This design was run with a modified .lib file in place of the original IHP SG13G2 PDK's. Gate delays, capacitances and power were changed (see the excerpt below), so these are not the results of the original IHP SG13G2. The PDK's .lef, .gds and wire RC files are unchanged.

## src/rtl/onehot_chk_mon.sv

```systemverilog
`default_nettype none
// ============================================================================
//  Module   : onehot_chk_mon
//  Purpose  : Registered multi-channel one-hot checker / monitor. Each valid
//             beat carries NCH vectors of DW bits. Produces a per-channel
//             one-hot verdict and set-bit index one cycle later, plus
//             accumulated error statistics (sticky flags, saturating beat
//             counter, first-error capture).
//  Revision : 1.0  initial release
// ----------------------------------------------------------------------------
//  Ports
//    clk_i             in   1              clock, rising edge
//    rst_ni            in   1              asynchronous active-low reset
//    valid_i           in   1              data_i beat valid
//    data_i            in   NCH*DW         channel c at [c*DW +: DW]
//    clr_i             in   1              synchronous clear of statistics
//    valid_o           out  1              verdict valid (valid_i delayed 1)
//    is_onehot_o       out  NCH            per-channel one-hot verdict
//    index_o           out  NCH*IW         set-bit index, 0 if not one-hot
//    err_sticky_o      out  NCH            channel failed since reset/clear
//    err_cnt_o         out  CNT_W          failing-beat count, saturating
//    first_err_vld_o   out  1              first-error capture holds data
//    first_err_ch_o    out  $clog2(NCH)+1  lowest failing channel of 1st bad beat
//    first_err_data_o  out  DW             that channel's raw vector
// ============================================================================
module onehot_chk_mon #(
  parameter int DW    = 8,
  parameter int NCH   = 4,
  parameter int MODE  = 0,
  parameter int CNT_W = 16
) (
  input  logic                              clk_i,
  input  logic                              rst_ni,
  input  logic                              valid_i,
  input  logic [NCH*DW-1:0]                 data_i,
  input  logic                              clr_i,
  output logic                              valid_o,
  output logic [NCH-1:0]                    is_onehot_o,
  output logic [NCH*$clog2(DW)-1:0]         index_o,
  output logic [NCH-1:0]                    err_sticky_o,
  output logic [CNT_W-1:0]                  err_cnt_o,
  output logic                              first_err_vld_o,
  output logic [$clog2(NCH):0]              first_err_ch_o,
  output logic [DW-1:0]                     first_err_data_o
);

  localparam int IW = $clog2(DW);
  localparam int PW = $clog2(DW + 1);
  localparam int CW = $clog2(NCH) + 1;

  typedef enum logic [0:0] {
    ST_IDLE = 1'b0,
    ST_CAPT = 1'b1
  } state_t;

  logic [NCH-1:0]    w_fail;
  logic [NCH-1:0]    w_onehot;
  logic [NCH*IW-1:0] w_index;
  logic              w_any_fail;
  logic [CW-1:0]     w_low_ch;
  logic [DW-1:0]     w_low_data;
  logic              w_capture;
  state_t            w_state_nxt;

  state_t            r_state;
  logic              r_valid;
  logic [NCH-1:0]    r_onehot;
  logic [NCH*IW-1:0] r_index;
  logic [NCH-1:0]    r_sticky;
  logic [CNT_W-1:0]  r_cnt;
  logic [CW-1:0]     r_fe_ch;
  logic [DW-1:0]     r_fe_data;

  // Per-channel popcount and set-bit position
  for (genvar c = 0; c < NCH; c++) begin : g_ch
    logic [DW-1:0] w_vec;
    logic [PW-1:0] w_pop;
    logic [IW-1:0] w_pos;

    assign w_vec = data_i[c*DW +: DW];

    // w_pos ends up at the highest set bit; only used when exactly one is set
    always_comb begin
      w_pop = '0;
      w_pos = '0;
      for (int b = 0; b < DW; b++) begin
        w_pop = w_pop + PW'(w_vec[b]);
        if (w_vec[b]) w_pos = IW'(b);
      end
    end

    assign w_onehot[c]          = (w_pop == PW'(1));
    assign w_fail[c]            = (MODE == 0) ? (w_pop != PW'(1)) : (w_pop > PW'(1));
    assign w_index[c*IW +: IW]  = w_onehot[c] ? w_pos : '0;
  end

  assign w_any_fail = valid_i & (|w_fail);

  // Lowest failing channel: scan downward so the last hit is the lowest index
  always_comb begin
    w_low_ch   = '0;
    w_low_data = '0;
    for (int c = NCH - 1; c >= 0; c--) begin
      if (w_fail[c]) begin
        w_low_ch   = CW'(c);
        w_low_data = data_i[c*DW +: DW];
      end
    end
  end

  // First-error capture FSM: clear has priority over a same-cycle failure
  always_comb begin
    w_state_nxt = r_state;
    w_capture   = 1'b0;
    if (clr_i) begin
      w_state_nxt = ST_IDLE;
    end else begin
      case (r_state)
        ST_IDLE: begin
          if (w_any_fail) begin
            w_state_nxt = ST_CAPT;
            w_capture   = 1'b1;
          end
        end
        ST_CAPT: w_state_nxt = ST_CAPT;
        default: w_state_nxt = ST_IDLE;
      endcase
    end
  end

  always_ff @(posedge clk_i or negedge rst_ni) begin
    if (!rst_ni) begin
      r_state <= ST_IDLE;
    end else begin
      r_state <= w_state_nxt;
    end
  end

  always_ff @(posedge clk_i or negedge rst_ni) begin
    if (!rst_ni) begin
      r_valid   <= 1'b0;
      r_onehot  <= '0;
      r_index   <= '0;
      r_sticky  <= '0;
      r_cnt     <= '0;
      r_fe_ch   <= '0;
      r_fe_data <= '0;
    end else begin
      r_valid <= valid_i;
      // Verdict is produced even for a beat that coincides with clr_i
      if (valid_i) begin
        r_onehot <= w_onehot;
        r_index  <= w_index;
      end
      if (clr_i) begin
        r_sticky  <= '0;
        r_cnt     <= '0;
        r_fe_ch   <= '0;
        r_fe_data <= '0;
      end else begin
        if (valid_i) begin
          r_sticky <= r_sticky | w_fail;
        end
        if (w_any_fail && !(&r_cnt)) begin
          r_cnt <= r_cnt + CNT_W'(1);
        end
        if (w_capture) begin
          r_fe_ch   <= w_low_ch;
          r_fe_data <= w_low_data;
        end
      end
    end
  end

  assign valid_o          = r_valid;
  assign is_onehot_o      = r_onehot;
  assign index_o          = r_index;
  assign err_sticky_o     = r_sticky;
  assign err_cnt_o        = r_cnt;
  assign first_err_vld_o  = (r_state == ST_CAPT);
  assign first_err_ch_o   = r_fe_ch;
  assign first_err_data_o = r_fe_data;

endmodule
`default_nettype wire

```

## config.mk

```make
export PLATFORM = ihp-sg13g2
export DESIGN_NAME = onehot_chk_mon
export DESIGN_NICKNAME = d
export VERILOG_FILES = /design/src/rtl/onehot_chk_mon.sv
export SDC_FILE = /design/constraint.sdc
export NUM_CORES = 1
export LEC_CHECK = 0
export BUFFER_PORTS_ARGS = -buffer_cell sg13g2_buf_4
export CORE_MARGIN = 25
export CORE_UTILIZATION = 60
export CTS_CLUSTER_DIAMETER = 50
export DETAILED_ROUTE_END_ITERATION = 10
export GPL_TIMING_DRIVEN = 0
export HOLD_SLACK_MARGIN = 0.12
export LIB_FILES = /design/modified/sg13g2_stdcell_typ_1p20V_25C.lib
export PLACE_DENSITY = 0.91
export SLEW_MARGIN = 20
export SYNTH_ARGS = -nofsm -noshare
export SYNTH_HDL_FRONTEND = slang
export SYNTH_SLANG_ARGS = --single-unit
```

## constraint.sdc

```tcl
create_clock -name clk_i -period 5.2 [get_ports clk_i]
set_input_delay 0.26 -clock clk_i [delete_from_list [all_inputs] [get_ports clk_i]]
set_output_delay 0.26 -clock clk_i [all_outputs]
set_load 0.02 [all_outputs]
```

## ihp-sg13g2_excerpts/config.mk

```make
# Excerpt of ihp-sg13g2/config.mk
# A value set with ?= is a default, which the design's own settings replace.
export DONT_USE_CELLS += \
sg13g2_lgcp_1 \
sg13g2_sighold \
sg13g2_slgcp_1 \
sg13g2_dfrbp_2
export IO_PLACER_V ?= Metal2
export IO_PLACER_H ?= Metal3
export MIN_ROUTING_LAYER    ?= Metal2
export MAX_ROUTING_LAYER    ?= Metal5
```

## ihp-sg13g2_excerpts/tech.lef

```lef
# Excerpt of ihp-sg13g2/lef/sg13g2_tech.lef
LAYER Metal2
  TYPE ROUTING ;
  DIRECTION VERTICAL ;
  PITCH 0.48 ;
  WIDTH 0.20 ;
END Metal2
LAYER Metal3
  TYPE ROUTING ;
  DIRECTION HORIZONTAL ;
  PITCH 0.42 ;
  WIDTH 0.20 ;
END Metal3
LAYER Metal4
  TYPE ROUTING ;
  DIRECTION VERTICAL ;
  PITCH 0.48 ;
  WIDTH 0.20 ;
END Metal4
LAYER Metal5
  TYPE ROUTING ;
  DIRECTION HORIZONTAL ;
  PITCH 0.42 ;
  WIDTH 0.20 ;
END Metal5
# Excerpt of ihp-sg13g2/lef/sg13g2_stdcell.lef
SITE CoreSite
  CLASS CORE ;
  SIZE 0.48 BY 3.78 ;
END CoreSite
```

## ihp-sg13g2_excerpts/setRC.tcl

```tcl
# Excerpt of ihp-sg13g2/setRC.tcl
# kohm/um and pF/um, for estimates until the routed wires are extracted.
set_layer_rc -layer Metal2 -resistance 2.53519E-03 -capacitance 1.69121E-04
set_layer_rc -layer Metal3 -resistance 1.54329E-03 -capacitance 1.82832E-04
set_layer_rc -layer Metal4 -resistance 6.31424E-04 -capacitance 1.66454E-04
set_layer_rc -layer Metal5 -resistance 6.84051E-04 -capacitance 8.57431E-05
set_wire_rc -signal -resistance 2.07259E-03 -capacitance 1.73072E-04
set_wire_rc -clock -resistance 2.48603E-03 -capacitance 1.44812E-04
```

## ihp-sg13g2_excerpts/modified/cells.lib

```liberty
/* modified .lib: these are not the original PDK's values */
/* An excerpt, not the whole library; the values are the modified ones that the flow read. Cells:
   for some kinds of gate, the type with the most total area after synthesis of run 1. It also
   covers part of the worst setup path after layout of run 1. Some of that path's arcs have their
   delay table, with only the index points near the path's slews and loads. Of an arc's conditions,
   only those that set its delay on the path are kept. The other tables are samples, cut to their
   first index points. Other cells, attributes and tables are omitted. */
/* /design/modified/sg13g2_stdcell_typ_1p20V_25C.lib (modified) */
library (sg13g2_stdcell_typ_1p20V_25C) {
  delay_model : table_lookup;
  capacitive_load_unit (1,pf);
  leakage_power_unit : "1pW";
  time_unit : "1ns";
  voltage_unit : "1V";
  input_threshold_pct_fall : 50;
  input_threshold_pct_rise : 50;
  nom_voltage : 1.2;
  output_threshold_pct_fall : 50;
  output_threshold_pct_rise : 50;
  slew_lower_threshold_pct_fall : 20;
  slew_lower_threshold_pct_rise : 20;
  slew_upper_threshold_pct_fall : 80;
  slew_upper_threshold_pct_rise : 80;
  power_lut_template (POWER_7x7ds1) {
    variable_1 : input_transition_time;
    variable_2 : total_output_net_capacitance;
  }
  lu_table_template (TIMING_DELAY_7x7ds1) {
    variable_1 : input_net_transition;
    variable_2 : total_output_net_capacitance;
  }
  power_lut_template (passive_POWER_7x1ds1) {
    variable_1 : input_transition_time;
  }
  cell (sg13g2_a21oi_1) {
    area : 9.072;
    cell_leakage_power : 200.335;
    pin (Y) {
      direction : "output";
      function : "!((A1*A2)+B1)";
      max_capacitance : 0.3;
    }
    pin (A1) {
      direction : "input";
      capacitance : 0.00334545;
      rise_capacitance : 0.00331437;
      fall_capacitance : 0.00337653;
    }
    pin (A2) {
      direction : "input";
      capacitance : 0.00338493;
      rise_capacitance : 0.00343636;
      fall_capacitance : 0.00333351;
    }
    pin (B1) {
      direction : "input";
      capacitance : 0.0031949;
      rise_capacitance : 0.00327317;
      fall_capacitance : 0.00311665;
    }
  }
  cell (sg13g2_a22oi_1) {
    area : 10.8486;
    pin (Y) {
      direction : "output";
      function : "!((A1*A2)+(B1*B2))";
      max_capacitance : 0.3;
      timing () {
        related_pin : "B1";
        timing_sense : negative_unate;
        timing_type : combinational;
        when : "(A1 * !A2)";
        cell_rise (TIMING_DELAY_7x7ds1) {
          index_1 ("0.0186, 0.0966");
          index_2 ("0.001, 0.0234");
          values ( \
            "0.101482, 0.336927", \
            "0.155917, 0.400904" \
          );
        }
      }
    }
    pin (A1) {
      direction : "input";
      capacitance : 0.00344501;
      rise_capacitance : 0.00341943;
      fall_capacitance : 0.00347058;
    }
    pin (A2) {
      direction : "input";
      capacitance : 0.00343622;
      rise_capacitance : 0.00349324;
      fall_capacitance : 0.00337921;
    }
    pin (B1) {
      direction : "input";
      capacitance : 0.00337204;
      rise_capacitance : 0.00352431;
      fall_capacitance : 0.00321978;
    }
    pin (B2) {
      direction : "input";
      capacitance : 0.00334708;
      rise_capacitance : 0.00341746;
      fall_capacitance : 0.00327672;
    }
  }
  cell (sg13g2_and4_1) {
    area : 14.5152;
    cell_leakage_power : 315.971;
    pin (X) {
      direction : "output";
      function : "(A*B*C*D)";
      max_capacitance : 0.3;
      timing () {
        related_pin : "D";
        timing_sense : positive_unate;
        timing_type : combinational;
        cell_fall (TIMING_DELAY_7x7ds1) {
          index_1 ("0.174, 0.3294, 0.6408");
          index_2 ("0.001, 0.0234");
          values ( \
            "0.168034, 0.240223", \
            "0.21707, 0.292522", \
            "0.285638, 0.368997" \
          );
        }
      }
    }
    pin (A) {
      direction : "input";
      capacitance : 0.00258305;
      rise_capacitance : 0.00256848;
      fall_capacitance : 0.00259762;
    }
    pin (B) {
      direction : "input";
      capacitance : 0.00272041;
      rise_capacitance : 0.00275798;
      fall_capacitance : 0.00268283;
    }
    pin (C) {
      direction : "input";
      capacitance : 0.0027154;
      rise_capacitance : 0.00276312;
      fall_capacitance : 0.00266768;
    }
    pin (D) {
      direction : "input";
      capacitance : 0.00272407;
      rise_capacitance : 0.00278208;
      fall_capacitance : 0.00266605;
    }
  }
  cell (sg13g2_buf_1) {
    area : 7.2576;
    cell_leakage_power : 161.063;
    pin (X) {
      direction : "output";
      function : "A";
      max_capacitance : 0.3;
    }
    pin (A) {
      direction : "input";
      capacitance : 0.00228602;
      rise_capacitance : 0.00231566;
      fall_capacitance : 0.00225639;
    }
  }
  cell (sg13g2_buf_2) {
    area : 9.072;
    pin (X) {
      direction : "output";
      function : "A";
      max_capacitance : 0.6;
      timing () {
        related_pin : "A";
        timing_sense : positive_unate;
        timing_type : combinational;
        cell_rise (TIMING_DELAY_7x7ds1) {
          index_1 ("0.0186, 0.0966, 0.174, 0.3294, 0.6408, 1.263");
          index_2 ("0.001, 0.0468");
          values ( \
            "0.114379, 0.257452", \
            "0.190757, 0.336035", \
            "0.240175, 0.388475", \
            "0.311696, 0.468623", \
            "0.409911, 0.587008", \
            "0.542824, 0.751662" \
          );
        }
      }
    }
    pin (A) {
      direction : "input";
      capacitance : 0.00264545;
      rise_capacitance : 0.00268963;
      fall_capacitance : 0.00260128;
    }
  }
  cell (sg13g2_dfrbpq_1) {
    area : 48.9888;
    cell_leakage_power : 1026.14;
    pin (Q) {
      direction : "output";
      function : "IQ";
      max_capacitance : 0.3;
      timing () {
        related_pin : "CLK";
        timing_sense : non_unate;
        timing_type : rising_edge;
        cell_rise (TIMING_DELAY_7x7ds1) {
          index_1 ("0.0186, 0.0966, 0.174");
          index_2 ("0.001, 0.0234");
          values ( \
            "0.17038, 0.241496", \
            "0.211332, 0.283075", \
            "0.239312, 0.310923" \
          );
        }
      }
    }
    pin (CLK) {
      direction : "input";
      capacitance : 0.00290816;
      rise_capacitance : 0.00311782;
      fall_capacitance : 0.00266357;
      internal_power () {
        rise_power (passive_POWER_7x1ds1) {
          index_1 ("0.0186, 0.0966");
          values ( \
            "0.0133666, 0.0128992" \
          );
        }
      }
    }
    pin (D) {
      direction : "input";
      capacitance : 0.0014906;
      rise_capacitance : 0.00148001;
      fall_capacitance : 0.00150121;
    }
    pin (RESET_B) {
      direction : "input";
      capacitance : 0.00534099;
      rise_capacitance : 0.00535142;
      fall_capacitance : 0.0053323;
    }
    ff (IQ,IQN) {
      clear : "RESET_B'";
      clocked_on : "CLK";
      next_state : "D";
    }
  }
  cell (sg13g2_inv_1) {
    area : 5.4432;
    cell_leakage_power : 107.735;
    pin (Y) {
      direction : "output";
      function : "!(A)";
      max_capacitance : 0.3;
      timing () {
        related_pin : "A";
        timing_sense : negative_unate;
        timing_type : combinational;
        cell_rise (TIMING_DELAY_7x7ds1) {
          index_1 ("0.0186, 0.0966");
          index_2 ("0.001, 0.0234");
          values ( \
            "0.0306414, 0.126496", \
            "0.0593518, 0.189795" \
          );
        }
      }
    }
    pin (A) {
      direction : "input";
      capacitance : 0.00309685;
      rise_capacitance : 0.00315274;
      fall_capacitance : 0.00304097;
    }
  }
  cell (sg13g2_mux2_1) {
    area : 18.144;
    cell_leakage_power : 482.824;
    pin (X) {
      direction : "output";
      function : "(!S*A0)+(S*A1)";
      max_capacitance : 0.3;
      timing () {
        related_pin : "S";
        timing_sense : negative_unate;
        timing_type : combinational;
        when : "(A0 * !A1)";
        cell_fall (TIMING_DELAY_7x7ds1) {
          index_1 ("0.174, 0.3294, 0.6408");
          index_2 ("0.001, 0.0234");
          values ( \
            "0.293764, 0.393913", \
            "0.340149, 0.44044", \
            "0.407994, 0.508321" \
          );
        }
      }
      internal_power () {
        related_pin : "S";
        rise_power (POWER_7x7ds1) {
          index_1 ("0.0186, 0.0966, 0.174");
          index_2 ("0.001, 0.0234, 0.039");
          values ( \
            "0.0107106, 0.0111597, 0.0111921", \
            "0.0106028, 0.0110291, 0.0110981", \
            "0.010566, 0.0109088, 0.0109815" \
          );
        }
      }
    }
    pin (A0) {
      direction : "input";
      capacitance : 0.00244688;
      rise_capacitance : 0.00248425;
      fall_capacitance : 0.00240951;
    }
    pin (A1) {
      direction : "input";
      capacitance : 0.00253846;
      rise_capacitance : 0.00257567;
      fall_capacitance : 0.00250124;
    }
    pin (S) {
      direction : "input";
      capacitance : 0.00444427;
      rise_capacitance : 0.004485;
      fall_capacitance : 0.00440355;
    }
  }
  cell (sg13g2_nand3_1) {
    area : 9.072;
    cell_leakage_power : 84.5693;
    pin (Y) {
      direction : "output";
      function : "!(A*B*C)";
      max_capacitance : 0.3;
    }
    pin (A) {
      direction : "input";
      capacitance : 0.00325414;
      rise_capacitance : 0.00329479;
      fall_capacitance : 0.00321349;
    }
    pin (B) {
      direction : "input";
      capacitance : 0.00340072;
      rise_capacitance : 0.00351985;
      fall_capacitance : 0.0032816;
    }
    pin (C) {
      direction : "input";
      capacitance : 0.00336646;
      rise_capacitance : 0.00350328;
      fall_capacitance : 0.00322964;
    }
  }
  cell (sg13g2_nand4_1) {
    area : 10.8864;
    pin (Y) {
      direction : "output";
      function : "!(A*B*C*D)";
      max_capacitance : 0.3;
      timing () {
        related_pin : "B";
        timing_sense : negative_unate;
        timing_type : combinational;
        cell_fall (TIMING_DELAY_7x7ds1) {
          index_1 ("0.174, 0.3294, 0.6408");
          index_2 ("0.001, 0.0234");
          values ( \
            "0.227606, 0.613842", \
            "0.280071, 0.722651", \
            "0.353912, 0.903227" \
          );
        }
      }
    }
    pin (A) {
      direction : "input";
      capacitance : 0.00324426;
      rise_capacitance : 0.00327979;
      fall_capacitance : 0.00320873;
    }
    pin (B) {
      direction : "input";
      capacitance : 0.00340168;
      rise_capacitance : 0.00351089;
      fall_capacitance : 0.00329247;
    }
    pin (C) {
      direction : "input";
      capacitance : 0.00342285;
      rise_capacitance : 0.00354641;
      fall_capacitance : 0.00329928;
    }
    pin (D) {
      direction : "input";
      capacitance : 0.00338925;
      rise_capacitance : 0.00352704;
      fall_capacitance : 0.00325148;
    }
  }
  cell (sg13g2_nor2_1) {
    area : 7.2576;
    cell_leakage_power : 149.262;
    pin (Y) {
      direction : "output";
      function : "!(A+B)";
      max_capacitance : 0.3;
      timing () {
        related_pin : "A";
        timing_sense : negative_unate;
        timing_type : combinational;
        cell_rise (TIMING_DELAY_7x7ds1) {
          index_1 ("0.0186, 0.0966, 0.174");
          index_2 ("0.001, 0.0234, 0.039");
          values ( \
            "0.0679556, 0.280126, 0.425568", \
            "0.106289, 0.330545, 0.476476", \
            "0.127118, 0.374538, 0.52233" \
          );
        }
      }
    }
    pin (A) {
      direction : "input";
      capacitance : 0.00349678;
      rise_capacitance : 0.00346401;
      fall_capacitance : 0.00352956;
    }
    pin (B) {
      direction : "input";
      capacitance : 0.00335692;
      rise_capacitance : 0.00344169;
      fall_capacitance : 0.00327214;
    }
  }
  cell (sg13g2_o21ai_1) {
    area : 9.072;
    cell_leakage_power : 245.682;
    pin (Y) {
      direction : "output";
      function : "!((A1+A2)*B1)";
      max_capacitance : 0.3;
      timing () {
        related_pin : "A1";
        timing_sense : negative_unate;
        timing_type : combinational;
        cell_rise (TIMING_DELAY_7x7ds1) {
          index_1 ("0.0186, 0.0966, 0.174");
          index_2 ("0.001, 0.0234, 0.039");
          values ( \
            "0.121652, 0.407001, 0.602391", \
            "0.173534, 0.465978, 0.661883", \
            "0.207269, 0.516452, 0.713074" \
          );
        }
      }
      internal_power () {
        related_pin : "B1";
        rise_power (POWER_7x7ds1) {
          index_1 ("0.0186, 0.0966");
          index_2 ("0.001, 0.0234, 0.039");
          values ( \
            "0.00179519, 0.00233957, 0.00233149", \
            "0.00163261, 0.00208938, 0.00213069" \
          );
        }
      }
    }
    pin (A1) {
      direction : "input";
      capacitance : 0.00276467;
      rise_capacitance : 0.00284063;
      fall_capacitance : 0.00268871;
    }
    pin (A2) {
      direction : "input";
      capacitance : 0.00273929;
      rise_capacitance : 0.00289258;
      fall_capacitance : 0.002586;
    }
    pin (B1) {
      direction : "input";
      capacitance : 0.0026319;
      rise_capacitance : 0.00270569;
      fall_capacitance : 0.0025581;
    }
  }
  cell (sg13g2_or2_1) {
    area : 9.072;
    cell_leakage_power : 120.64;
    pin (X) {
      direction : "output";
      function : "(A+B)";
      max_capacitance : 0.3;
      timing () {
        related_pin : "A";
        timing_sense : positive_unate;
        timing_type : combinational;
        cell_rise (TIMING_DELAY_7x7ds1) {
          index_1 ("0.0186, 0.0966");
          index_2 ("0.001, 0.0234");
          values ( \
            "0.0687674, 0.149256", \
            "0.114107, 0.195234" \
          );
        }
      }
    }
    pin (A) {
      direction : "input";
      capacitance : 0.00246875;
      rise_capacitance : 0.0024593;
      fall_capacitance : 0.00247819;
    }
    pin (B) {
      direction : "input";
      capacitance : 0.00229712;
      rise_capacitance : 0.00234896;
      fall_capacitance : 0.00224527;
    }
  }
  cell (sg13g2_tielo) {
    area : 7.2576;
    cell_leakage_power : 73.467;
    pin (L_LO) {
      direction : "output";
      function : "0";
    }
  }
  cell (sg13g2_xor2_1) {
    area : 14.5152;
    cell_leakage_power : 312.341;
    pin (X) {
      direction : "output";
      function : "(A^B)";
      max_capacitance : 0.3;
      timing () {
        related_pin : "A";
        timing_sense : positive_unate;
        timing_type : combinational;
        when : "!B";
        cell_rise (TIMING_DELAY_7x7ds1) {
          index_1 ("0.0966, 0.174, 0.3294");
          index_2 ("0.001, 0.0234");
          values ( \
            "0.163053, 0.362743", \
            "0.200418, 0.39916", \
            "0.255501, 0.453152" \
          );
        }
      }
    }
    pin (A) {
      direction : "input";
      capacitance : 0.00488348;
      rise_capacitance : 0.0049416;
      fall_capacitance : 0.00482535;
    }
    pin (B) {
      direction : "input";
      capacitance : 0.00436527;
      rise_capacitance : 0.00443425;
      fall_capacitance : 0.00429628;
    }
  }
}
```

Results with the modified .lib:
Word-level counts from Yosys, hierarchy flattened
Index checks and enable logic that the tools add are counted.
{ "totals": {"register_bits": 49, "input_bits": 36, "out_inout_bits": 49, "elab_cells": 108} }
{ "classes": {"addsub": 29, "eq_ne": 8, "mux": 53, "n_bitwise": 3, "reduce_logical": 7} }
{ "ops": {"columns": ["cell", "count"], "rows": [
  ["two-way mux 3 bit", 31],
  ["adder 4 x 1 -> 4 bit", 16],
  ["two-way mux 8 bit", 6],
  ["two-way mux 16 bit", 2],
  ["adder 16 x 1 -> 16 bit (second input constant)", 1],
  ["adder 3 x 1 -> 4 bit", 4],
  ["== test 4 x 1 -> 1 bit (second input constant)", 4],
  ["!= test 4 x 1 -> 1 bit (second input constant)", 4],
  ["AND reduction 16 bit", 1],
  ["adder 2 x 1 -> 3 bit", 4],
  ["adder 1 x 1 -> 2 bit", 4],
  ["two-way mux 1 bit", 8],
  ["two-way mux 4 bit", 2],
  ["two-way mux 2 bit", 3],
  ["nonzero test 2 bit", 3],
  ["OR 4 bit", 1],
  ["OR reduction 4 bit", 1],
  ["one-hot mux 1 bit (2 select lines)", 1],
  ["AND 1 bit", 1],
  ["logical AND 1 bit", 1],
  ["zero test 1 bit", 1],
  ["NOT 1 bit", 1]
]} }

Logic depth before layout (Yosys ltp)
Gate-level depths: netlist of run 1.
{ "depth": {"word_depth": 15, "ltp_mapped": 10, "mapped_depth_nobuf": 7} }

Worst setup path before layout of run 1
Ideal clock, no wire load.
{ "synth_timing": {"path_kind": "input port to flip-flop", "startpoint": "in data_i[11]", "endpoint": "reg r_fe_data[4] (netlist: first_err_data_o[4])", "setup_ns": 0.172, "arrival_time_ns": 2.697, "required_ns": 5.028, "setup_slack_ns": 2.331, "cell_stages": 10, "path_buffers": 3, "cell_sequence": "buf_2 xor2_1 xor2_1 mux2_1 a22oi_1 buf_2 buf_2 nand4_1 and4_1 o21ai_1"} }
{ "synth_via": {"elab_chain_cells": 12, "word_cells_on_any_way": 16, "cone_classes": "add/sub (5); eq/ne (1); mux (7); bitwise (1); reduce/logical (2)"} }
{ "synth_rtl": {"columns": ["item", "line", "rtl"], "rows": [
  ["from (decl)", "35", "input logic [NCH*DW-1:0] data_i,"],
  ["adder 3 x 1 -> 4 bit (*)", "87", "w_pop = w_pop + PW'(w_vec[b]);"],
  ["adder 4 x 1 -> 4 bit (*) (4 in a row)", "87", null],
  ["!= test 4 x 1 -> 1 bit (*)", "93", "assign w_fail[c] = (MODE == 0) ? (w_pop != PW'(1)) : (w_pop > PW'(1));"],
  ["OR reduction 4 bit", "97", "assign w_any_fail = valid_i & (|w_fail);"],
  ["AND 1 bit", "97", null],
  ["two-way mux 1 bit", "120", "if (w_any_fail) begin"],
  ["two-way mux 1 bit", "118", "case (r_state)"],
  ["two-way mux 1 bit", "115", "if (clr_i) begin"],
  ["nonzero test 2 bit (no line)", null, null],
  ["to (signal assigned)", "169", "r_fe_data <= w_low_data;"],
  ["to (decl)", "72", "logic [DW-1:0] r_fe_data;"]
]} }
Mark *: on every way between the ends. The rest lies on a longest branch, timed or not. The select of a mux whose other input is x is not followed.
A chain may end at the register's enable or synchronous reset.

Worst setup path after layout of run 1
Ends and elaborated chain as after synthesis.

The excerpt's cells in the synthesized netlist of run 1
{ "synth_cell_usage": {"columns": ["cell", "count", "total_area_um2"], "rows": [
  ["dfrbpq_1", 48, 2351.5],
  ["mux2_1", 23, 417.3],
  ["o21ai_1", 44, 399.2],
  ["nor2_1", 51, 370.1],
  ["a21oi_1", 40, 362.9],
  ["nand3_1", 29, 263.1],
  ["buf_1", 24, 174.2],
  ["inv_1", 32, 174.2],
  ["nand4_1", 13, 141.5],
  ["and4_1", 8, 116.1],
  ["xor2_1", 7, 101.6],
  ["buf_2", 7, 63.5],
  ["or2_1", 6, 54.4],
  ["a22oi_1", 3, 32.5],
  ["tielo", 1, 7.3],
  ["types not in the excerpt (15)", 102, 1065.1],
  ["all cells", 438, 6094.5]
]} }

Worst setup path after layout of run 1, arc by arc
With extracted wires. A load is pins plus wire; the timer also models wire resistance, so a delay can differ from the table's value at that load.
{ "layout_path_start": {"path_kind": "input port to flip-flop", "input_arrival_ns": 0.2600} }
{ "layout_path_arcs": {"columns": ["cell", "arc", "edge_in_out", "input_wire_delay_ns", "in_slew_ns", "load_pF", "cell_delay_ns", "out_arrival_ns"], "rows": [
  ["buf_2", "A -> X", "rise -> rise", 0.0000, 0.0001, 0.0399, 0.2171, 0.4772],
  ["xor2_1", "A -> X", "rise -> rise", 0.0002, 0.1826, 0.0110, 0.2923, 0.7697],
  ["xor2_1", "A -> X", "rise -> rise", 0.0000, 0.1948, 0.0104, 0.2909, 1.0607],
  ["mux2_1", "S -> X", "rise -> fall", 0.0001, 0.1894, 0.0048, 0.3154, 1.3762],
  ["a22oi_1", "B1 -> Y", "fall -> rise", 0.0000, 0.0646, 0.0186, 0.3223, 1.6985],
  ["buf_2", "A -> X", "rise -> rise", 0.0005, 0.3385, 0.0131, 0.3563, 2.0553],
  ["buf_1", "A -> X", "rise -> rise", 0.0000, 0.1005, 0.0368, 0.3827, 2.4381],
  ["buf_2", "A -> X", "rise -> rise", 0.0006, 0.3173, 0.0129, 0.3467, 2.7853],
  ["buf_1", "A -> X", "rise -> rise", 0.0000, 0.0982, 0.0486, 0.4487, 3.2341],
  ["nand4_1", "B -> Y", "rise -> fall", 0.0003, 0.4132, 0.0091, 0.4708, 3.7052],
  ["and4_1", "D -> X", "fall -> fall", 0.0002, 0.3476, 0.0074, 0.2427, 3.9480],
  ["o21ai_1", "A1 -> Y", "fall -> rise", 0.0001, 0.0505, 0.0017, 0.1519, 4.1001]
]} }
{ "layout_path_end": {"arrival_time_ns": 4.1001, "required_ns": 5.5722, "setup_slack_ns": 1.4721} }

Results with the modified .lib:
==> results of run 1 <==
## state kept, by name, indices dropped and copies added (netlist names)
name,flops
first_err_vld_o,1
err_cnt_o,16
valid_o,1
first_err_data_o,8
first_err_ch_o,2
err_sticky_o,4
is_onehot_o,4
index_o,12
## metrics by stage
stage | std cells | worst slack (ps) | cell area, sq um | power (W) | util (%)
finish | 548 | 1470 | 7490 | 0.000873 | 76.0
global route | 548 | 1250 | 7490 | 0.000901 | 76.0
CTS | 548 | 1560 | 7490 | 0.000873 | 76.0
detailed placement | 538 | 998 | 7340 | 0.000756 | 74.5
global placement | 510 | 1810 | 7140 | 0.000748 | 72.4
floorplan | 438 | 2330 | 6090 | 0.000701 | -
## report_power, final
part	switching [W]	internal, W	total [W]
clock	0.0000820	0.0000506	0.000133
combinational	0.0000709	0.0000487	0.000120
sequential	0.00000709	0.000614	0.000621
total	0.000160	0.000713	0.000873
## logic make-up after synthesis
| group | synth area share [%] |
|---|---|
| muxes | 6.85 |
| AOI/OAI and AO/OA | 17.4 |
| buffers and inverters | 7.95 |
| other | 0.119 |
| and+or+nand+nor | 26.7 |
| xor gates and xnor gates | 2.38 |
| DFF | 38.6 |
## cell type report
| type | instances | share of cell area [%] |
|---|---|---|
| Clock buffer | 9 | 1.74 |
| Buffer | 36 | 4.14 |
| Timing Repair Buffer | 101 | 16.9 |
| Tie cell | 1 | 0.0969 |
| Sequential cell | 48 | 31.4 |
| Inverter | 32 | 2.33 |
| Multi-Input combinational cell | 321 | 43.4 |
## per-layer routing
| metal | routed length [microns] | part of all wire (%) |
|---|---|---|
| Metal2 | 7380 | 50 |
| Metal3 | 6680 | 45 |
| Metal4 | 712 | 4.8 |
| Metal5 | 7 | 0.047 |
## path summary, 6_finish.rpt
check	startpoint	to
max in group asynchronous	rst_ni	index_o[3]$_DFFE_PN0P_
max	data_i[11]	first_err_data_o[4]$_DFFE_PN0P_
min in group asynchronous	rst_ni	is_onehot_o[1]$_DFFE_PN0P_
min	data_i[23]	index_o[6]$_DFFE_PN0P_
min reg2reg	index_o[3]$_DFFE_PN0P_	index_o[3]$_DFFE_PN0P_
max reg2reg	err_cnt_o[0]$_DFFE_PN0P_	err_cnt_o[3]$_DFFE_PN0P_
## worst max-delay path, stage by stage
cell and delay (ps):
buf_2 220, xor2_1 290, xor2_1 290, mux2_1 320, a22oi_1 320, buf_2 360
buf_1 380, buf_2 350, buf_1 450, nand4_1 470, and4_1 240, o21ai_1 150
## placed cells by master (no fill, tap or decap), drive strengths merged, types with 8 or more instances in the layout
| master | netlist | routed |
|---|---|---|
| nand3 | 29 | 29 |
| mux2 | 23 | 23 |
| nor2b | 19 | 19 |
| nand4 | 13 | 13 |
| a21oi | 40 | 40 |
| nor2 | 53 | 53 |
| nor3 | 23 | 23 |
| o21ai | 44 | 44 |
| nand2 | 13 | 13 |
| a21o | 13 | 13 |
| and2 | 9 | 9 |
| inv | 32 | 32 |
| and4 | 8 | 8 |
| buf | 36 | 145 |
| dfrbpq | 48 | 48 |
==> results.cfg, run 1 <==
[run_status]
status = finished, final reports clean

[timing]
finClkSkew_ps = 14.0
fmax_ghz = 0.268
rsz0062_at_grt = no
drv_slew = 0
tightest_slew_ps = 554
hold_viol = 0
fin_setup_tns_ps = 0
period_share_pct = 71.7
setup_violations = 0
hold_slack_ps = 230
fanout_violations = 0
fin_crit_ps = 3730
slew_headroom_pct = 77.9

[synth]
yosys.area.top_type = dfrbpq_1
ys_seq_area_share_pct = 38.6
synthTopCellsByArea = dfrbpq_1 39%, mux2_1 6.8%, o21ai_1 6.5%
syn_avg_cell_area_sq_um = 13.9
postSynthCellCount = 438
syn_area_sq_um = 6090
syn_nets = 474
yosysUniqueCellTypes = 30
synth_top_cell_area_share_pct = 38.6
ys_seq_elements = 48
yosysWarnings = 1
synth_common_cells = 51 x nor2_1, 48 x dfrbpq_1, 44 x o21ai_1, 40 x a21oi_1, 32 x inv_1
synthFlopType = dfrbpq_1
synth.most_common_cell = nor2_1

[clock_network]
cts_tree = built
cts_inserted_buffers = 9
cts-root-buf = buf_4
ctsLongestPathBuffers = 2
cts_resized = 0
clk_pin_slew_ps = 110
hold_buffers = 1
worstSkewPairLatency_ps = 530
postCtsSetupRepairBufs = 0
cts.sinks = 48
htree_levels = 3

[finish]
multi_input_area_sq_um = 3250
seq_area_sq_um = 2350
num-fill-cells = 440
drive_above_1_share_pct = 17.7
n_antenna_cell = 0
area_growth_pct = 22.9
final_nets = 586

[place]
routabilityCongestion = 0.510
dpl.hpwl_microns = 12300
portBuffers = 72

[power]
p_leak_nw = 294
ir_drop_mv = 1.85
p_per_area_nw_per_um2 = 117

[global_routing]
grtUsagemetal3_pct = 14.0
grt.busiest_layer = Metal2
overflow = 0
grt_pass1_wl_microns = 23100
grt_antenna_before_repair = 0
grt_pass1_vias = 3470
metal4_usage_pct = 0
metal2_usage_pct = 23.0
grtUsageTotal_pct = 8.97
grt_max_degree = 9

[setup_path]
cp-start-kind = input port
r2r_cells = 9
cp.arrival_ps = 4100
path_max_fanout = 8
critPathKind = input port to flip-flop
required_ps = 5570
r2r_slack_ps = 2680
end_kind = flip-flop

[routing]
routedWlPerCell_microns = 27.0
vias = 3551
drt_first_pass_iters = 5
finalWirelength_microns = 14800
drtAntennaViolNets = 0
drt_iter0_drc = 309
routed_via_density = 6.48
drc = 0

[floorplanning]
chipWidth_microns = 151
die-area_sq_um = 22700
start_util_pct = 61.8
die_h_microns = 151
coreArea_sq_um = 9860
num_io_pins = 85
core.rowCount = 26
tapCellCount = 0

[min_path]
hp-class = input port to flip-flop
hold_path_depth = 4

[flow_run]
cap_viol_max_count = 0
Power figures use the tool's default switching activity.
==> run 2, diff against run 1 <==
--- a/config.mk
+++ b/config.mk
@@ -5,15 +5,16 @@
 export SDC_FILE = /design/constraint.sdc
 export NUM_CORES = 1
 export LEC_CHECK = 0
+export ABC_AREA = 1
 export BUFFER_PORTS_ARGS = -buffer_cell sg13g2_buf_4
 export CORE_MARGIN = 25
-export CORE_UTILIZATION = 60
+export CORE_UTILIZATION = 55
 export CTS_CLUSTER_DIAMETER = 50
 export DETAILED_ROUTE_END_ITERATION = 10
 export GPL_TIMING_DRIVEN = 0
 export HOLD_SLACK_MARGIN = 0.12
 export LIB_FILES = /design/modified/sg13g2_stdcell_typ_1p20V_25C.lib
-export PLACE_DENSITY = 0.91
+export PLACE_DENSITY = 0.85
 export SLEW_MARGIN = 20
 export SYNTH_ARGS = -nofsm -noshare
 export SYNTH_HDL_FRONTEND = slang
==> constraint.sdc (replaced) <==
create_clock -name clk_i -period 3.6 [get_ports clk_i]
set_input_delay 0.18 -clock clk_i [delete_from_list [all_inputs] [get_ports clk_i]]
set_output_delay 0.18 -clock clk_i [all_outputs]
set_load 0.02 [all_outputs]
Results with the modified .lib:
==> results.cfg, run 2 <==
[floorplanning]
tapCellCount = 0
core.rowCount = 26
num_io_pins = 85
start_util_pct = 57.3
die-area_sq_um = 23000
coreArea_sq_um = 9910
die_h_microns = 152
chipWidth_microns = 152

[place]
dpl.hpwl_microns = 11400
routabilityCongestion = 0.523
place_area_sq_um = 7020
portBuffers = 82

[timing]
period_share_pct = 95.0
drv_slew = 0
rsz0062_at_grt = no
hold_viol = 0
setup_violations = 0
fin_crit_ps = 3420
fmax_ghz = 0.292
slew_headroom_pct = 79.4
finClkSkew_ps = 8.81
fanout_violations = 0
hold_slack_ps = 166
tightest_slew_ps = 516

[clock_network]
clk_pin_slew_ps = 100
cts_inserted_buffers = 9
cts.sinks = 48
htree_levels = 3
ctsLongestPathBuffers = 2
worstSkewPairLatency_ps = 530
postCtsSetupRepairBufs = 0
cts_tree = built
cts-root-buf = buf_4

[global_routing]
grt_antenna_before_repair = 0
grt_max_degree = 9
overflow = 0
grt_pass1_vias = 3280
grt_pass1_wl_microns = 21800
grtUsageTotal_pct = 8.30

[synth]
synthTopCellsByArea = dfrbpq_1 41%, nor2_1 12%, o21ai_1 9.4%
yosysWarnings = 1
ys_seq_elements = 48
syn_nets = 469
synth.most_common_cell = nor2_1
synth_common_cells = 92 x nor2_1, 59 x o21ai_1, 48 x dfrbpq_1, 38 x inv_1, 37 x nand2_1
synth_top_cell_area_share_pct = 41.5
syn_area_sq_um = 5670
yosys.area.top_type = dfrbpq_1
ys_seq_area_share_pct = 41.5
yosysUniqueCellTypes = 30
postSynthCellCount = 433
synthFlopType = dfrbpq_1
syn_avg_cell_area_sq_um = 13.1

[run_status]
status = finished, final reports clean

[power]
p_leak_nw = 307
ir_drop_mv = 2.38
switching_share_pct = 19.5
p_per_area_nw_per_um2 = 180
p_comb_share_pct = 15.6
p_clk_share_pct = 14.4
cell_internal_pwr_w = 0.00106
sequentialPowerShare_pct = 70.0
p_switching_w = 0.000257

[finish]
n_antenna_cell = 0
final_nets = 595
largest_reg_flops = 16
area_growth_pct = 29.3
drive_above_1_share_pct = 19.4
fin_area_sq_um = 7340
final_cell_mix = 92 x nor2_1, 92 x buf_4, 59 x o21ai_1, 48 x dfrbpq_1, 38 x inv_1

[routing]
drtAntennaViolNets = 0
drt_iter0_drc = 284
drc = 0
routedWlPerCell_microns = 24.9
finalWirelength_microns = 13900
vias = 3293
drt_first_pass_iters = 4
routed_via_density = 5.91

[setup_path]
reg2reg_to = err_cnt_o[11]$_DFFE_PN0P_
end_kind = flip-flop
cp-start-kind = input port
r2r_slack_ps = 660
r2r_cells = 13
r2r_start = err_cnt_o[0]$_DFFE_PN0P_
setup.worst_path.start = data_i[30]
critPathKind = input port to flip-flop
cp.arrival_ps = 3800
path_max_fanout = 8
required_ps = 3980

[flow_run]
cap_viol_max_count = 0

[min_path]
hold_path_depth = 3
hp-class = input port to flip-flop
holdPathEnd = index_o[5]$_DFFE_PN0P_
min-delay-start = data_i[14]
==> run 2: cell count changes in the layout (fill, tap and decap cells not counted), moves of 18 or more <==
cell	change
nand2_1	+25
and3_1	+18
buf_1	-20
a21oi_1	-19
nand3_1	-28
nor2_1	+41
mux2_1	-23
==> run 2: final cells by class <==
type,instances,area [sq um]
Inverter,40,221
Multi-Input combinational cell,328,2950
Fill cell,487,2570
Sequential cell,48,2350
Clock buffer,9,131
Tie cell,1,7.26
Timing Repair Buffer,115,1530
Buffer,16,143
==> run 2: per-stage QoR <==
step                utilization [%]  setup slack (ps)  instances  total power [W]  TNS [ps]
floorplan                         -               867        433          0.00105         0
global placement               69.3               394        515          0.00114         0
detailed placement             70.9              -434        537          0.00115     -4070
CTS                            73.7               134        555          0.00133         0
global route                   74.0              1.27        557          0.00137         0
finish                         74.0               181        557          0.00132         0
==> run 2: metal layers <==
layer	routed length (microns)	part of all wire, %	GRT usage [%]	vias to the layer above
Metal1	-	-	-	1696
Metal2	7480	54	22.5	1486
Metal3	5690	41	11.7	111
Metal4	709	5.1	0.291	0
Metal5	0	0	0	-
==> run 2: worst max-delay path by stage <==
stage | to | cells after the start
2_1_floorplan | err_cnt_o[9]$_DFFE_PN0P_ | 14
3_3_place_gp | err_cnt_o[14]$_DFFE_PN0P_ | 15
3_5_place_dp | err_cnt_o[11]$_DFFE_PN0P_ | 17
4_1_cts | err_cnt_o[11]$_DFFE_PN0P_ | 17
5_1_grt | first_err_data_o[1]$_DFFE_PN0P_ | 13
6_report | err_cnt_o[11]$_DFFE_PN0P_ | 16
==> run 2: cells by family after synthesis <==
logic type / share of synthesized area, %
and+or+nand+nor: 34.7
AOI/OAI and AO/OA: 13.9
other: 0.128
DFF: 41.5
buffers and inverters: 6.43
xor gates and xnor gates: 3.33
==> run 2: power groups by stage <==
stage / clock network, W / logic (W) / registers (W)
final: 0.000191 / 0.000206 / 0.000925
after global routing: 0.000217 / 0.000226 / 0.000928
after CTS: 0.000196 / 0.000205 / 0.000925
after detailed placement: 0 / 0.000200 / 0.000949
after global placement: 0 / 0.000188 / 0.000948
after floorplan: 0 / 0.0000858 / 0.000963
==> run 2: repair_timing <==
item	CTS	global route
endpoints found under the setup margin	0	9
hold endpoints to repair	9	1
gates resized for setup	0	2
hold buffers	9	2
==> run 2: critical path, cell delays in order <==
cell,delay [ps]
dlygate4sd3_1,770
buf_4,240
inv_1,140
o21ai_1,190
nor2_1,240
nor2_1,110
or3_1,270
nor2_2,150
and3_2,250
or2_2,150
nor2_2,120
nor2b_2,200
buf_8,260
buf_2,290
nor2b_1,130
nor2_1,120
==> run 3, diff against run 2 <==
--- a/config.mk
+++ b/config.mk
@@ -14,7 +14,8 @@
 export GPL_TIMING_DRIVEN = 0
 export HOLD_SLACK_MARGIN = 0.12
 export LIB_FILES = /design/modified/sg13g2_stdcell_typ_1p20V_25C.lib
-export PLACE_DENSITY = 0.85
+export MAX_ROUTING_LAYER = Metal4
+export PLACE_DENSITY = 0.82
 export SLEW_MARGIN = 20
 export SYNTH_ARGS = -nofsm -noshare
 export SYNTH_HDL_FRONTEND = slang
Results with the modified .lib:
==> results.cfg, run 3 (synthesized netlist as in run 2, its figures left out) <==
[setup_path]
reg2reg_to = err_cnt_o[14]$_DFFE_PN0P_
critPathKind = input port to flip-flop
crit_path_cell_trace = buf_4 -> xnor2_1 -> xnor2_1 -> nor2_1 -> nor3_1 -> nor2b_2 -> nand2_2 -> buf_4 -> nor2_2 -> and3_2 -> or2_2 -> nor2_2 -> nor2b_2 -> buf_8 -> buf_1 -> nor2b_1 -> nor2_1
end_kind = flip-flop
path_max_fanout = 8
r2r_start = err_cnt_o[0]$_DFFE_PN0P_
required_ps = 3990
cp-start-kind = input port
r2r_slack_ps = 540
critPathMaxStageDelay_ps = 350
cp.arrival_ps = 3660
r2r_cells = 13
worst_path_max_delay_cell = buf_1

[floorplanning]
start_util_pct = 57.3
tapCellCount = 0
die-area_sq_um = 23000
core.rowCount = 26
num_io_pins = 85
die_h_microns = 152
coreArea_sq_um = 9910
chipWidth_microns = 152

[finish]
fin_area_sq_um = 7280
n_antenna_cell = 0
final_core_utilization_pct = 73.5
largest_reg_flops = 16
area_growth_pct = 28.4
final_nets = 592
mostFrequentLayoutCell = buf_4
drive_above_1_share_pct = 19.3
final_cell_mix = 93 x buf_4, 92 x nor2_1, 59 x o21ai_1, 48 x dfrbpq_1, 38 x inv_1

[clock_network]
htree_levels = 3
clk_pin_slew_ps = 100
cts.sinks = 48
cts_tree = built
postCtsSetupRepairBufs = 0
cts-root-buf = buf_4
cts_inserted_buffers = 9
ctsLongestPathBuffers = 2
worstSkewPairLatency_ps = 530

[place]
dp_worst_setup_slack_ps = -330
routabilityCongestion = 0.645
place_area_sq_um = 7030
portBuffers = 82
dpl.hpwl_microns = 11200

[power]
cell_internal_pwr_w = 0.00106
p_clk_share_pct = 14.2
p_leak_nw = 308
sequentialPowerShare_pct = 70.5
ir_drop_mv = 3.87
p_comb_share_pct = 15.3
p_switching_w = 0.000250
p_per_area_nw_per_um2 = 180
switching_share_pct = 19.0

[run_status]
status = finished, final reports clean

[timing]
setup_violations = 0
fanout_violations = 0
slew_headroom_pct = 78.7
tightest_slew_ps = 534
fin_crit_ps = 3270
hold_viol = 0
layout_setup_ws_ps = 330
fmax_ghz = 0.306
drv_slew = 0
period_share_pct = 90.8
finClkSkew_ps = 8.68
rsz0062_at_grt = no

[min_path]
holdPathEnd = index_o[11]$_DFFE_PN0P_
min-delay-start = data_i[31]
hp-class = input port to flip-flop
hold_path_depth = 3

[global_routing]
grt_antenna_before_repair = 0
grt_max_degree = 9
grtUsageTotal_pct = 11.0
overflow = 0
grt_pass1_vias = 3220
grt_pass1_wl_microns = 21100

[routing]
vias = 3234
drc = 0
drtAntennaViolNets = 0
routed_via_density = 5.84
drt_first_pass_iters = 4
finalWirelength_microns = 13300
routedWlPerCell_microns = 24.0
drt_iter0_drc = 321

[flow_run]
cap_viol_max_count = 0
-- run 3: changes by cell type in the layout (fill, tap and decap cells not counted) --
cell	previous run	this run
buf_1	32	34
buf_2	4	2
dlygate4sd3_1	11	7
buf_4	92	93
-- run 3: power by group through the flow --
stage	Sequential (W)	Combinational (W)	Clock (W)
floorplan	0.000963	0.0000858	0
global placement	0.000948	0.000188	0
detailed placement	0.000949	0.000199	0
CTS	0.000925	0.000202	0.000190
global route	0.000928	0.000225	0.000214
finish	0.000925	0.000201	0.000187
-- run 3: worst max path at each step --
stage                from                         to  slack, ps
6_report       data_i[16]  err_cnt_o[14]$_DFFE_PN0P_        330
5_1_grt        data_i[16]   err_cnt_o[6]$_DFFE_PN0P_         30
4_1_cts        data_i[16]  err_cnt_o[14]$_DFFE_PN0P_        210
3_5_place_dp   data_i[16]  err_cnt_o[14]$_DFFE_PN0P_       -330
3_3_place_gp   data_i[16]  err_cnt_o[14]$_DFFE_PN0P_        370
2_1_floorplan   data_i[8]   err_cnt_o[9]$_DFFE_PN0P_        870
-- run 3: layer usage --
layer | global-route usage [%] | wire length (microns) | vias to the layer above
Metal4 | 0.0581 | 568 | 0
Metal5 | - | 0 | -
Metal2 | 21.4 | 7240 | 1446
Metal1 | - | - | 1684
Metal3 | 11.4 | 5510 | 104
-- run 3: critical path, delay by kind of cell --
| kind | cells | cell delay (ps) |
|---|---|---|
| XOR/XNOR | 2 | 460 |
| buffers and inverters | 4 | 1080 |
| AND/OR/NAND/NOR | 11 | 1930 |
-- run 3: through the flow --
| stage | power, W | hold WS (ps) | cells | setup TNS [ps] |
|---|---|---|---|---|
| after global placement | 0.00114 | 346 | 515 | 0 |
| after global routing | 0.00137 | 136 | 554 | 0 |
| final | 0.00131 | 145 | 554 | 0 |
| after CTS | 0.00132 | 128 | 552 | 0 |
| after floorplan | 0.00105 | 215 | 433 | 0 |
| after detailed placement | 0.00115 | 344 | 538 | -3040 |
-- run 3: timing repair --
item,in CTS,in global routing
hold endpoints to repair,6,2
gates resized for setup,0,2
setup endpoints to repair,0,9
hold buffers,5,2
-- run 3: area by class of cell --
cell class	count	area (sq um)
multi-input combinational	328	2950
fill	490	2630
sequential	48	2350
timing repair buffer	112	1480
inverter	40	221
buffer	16	143
clock buffer	9	131
tie	1	7.26
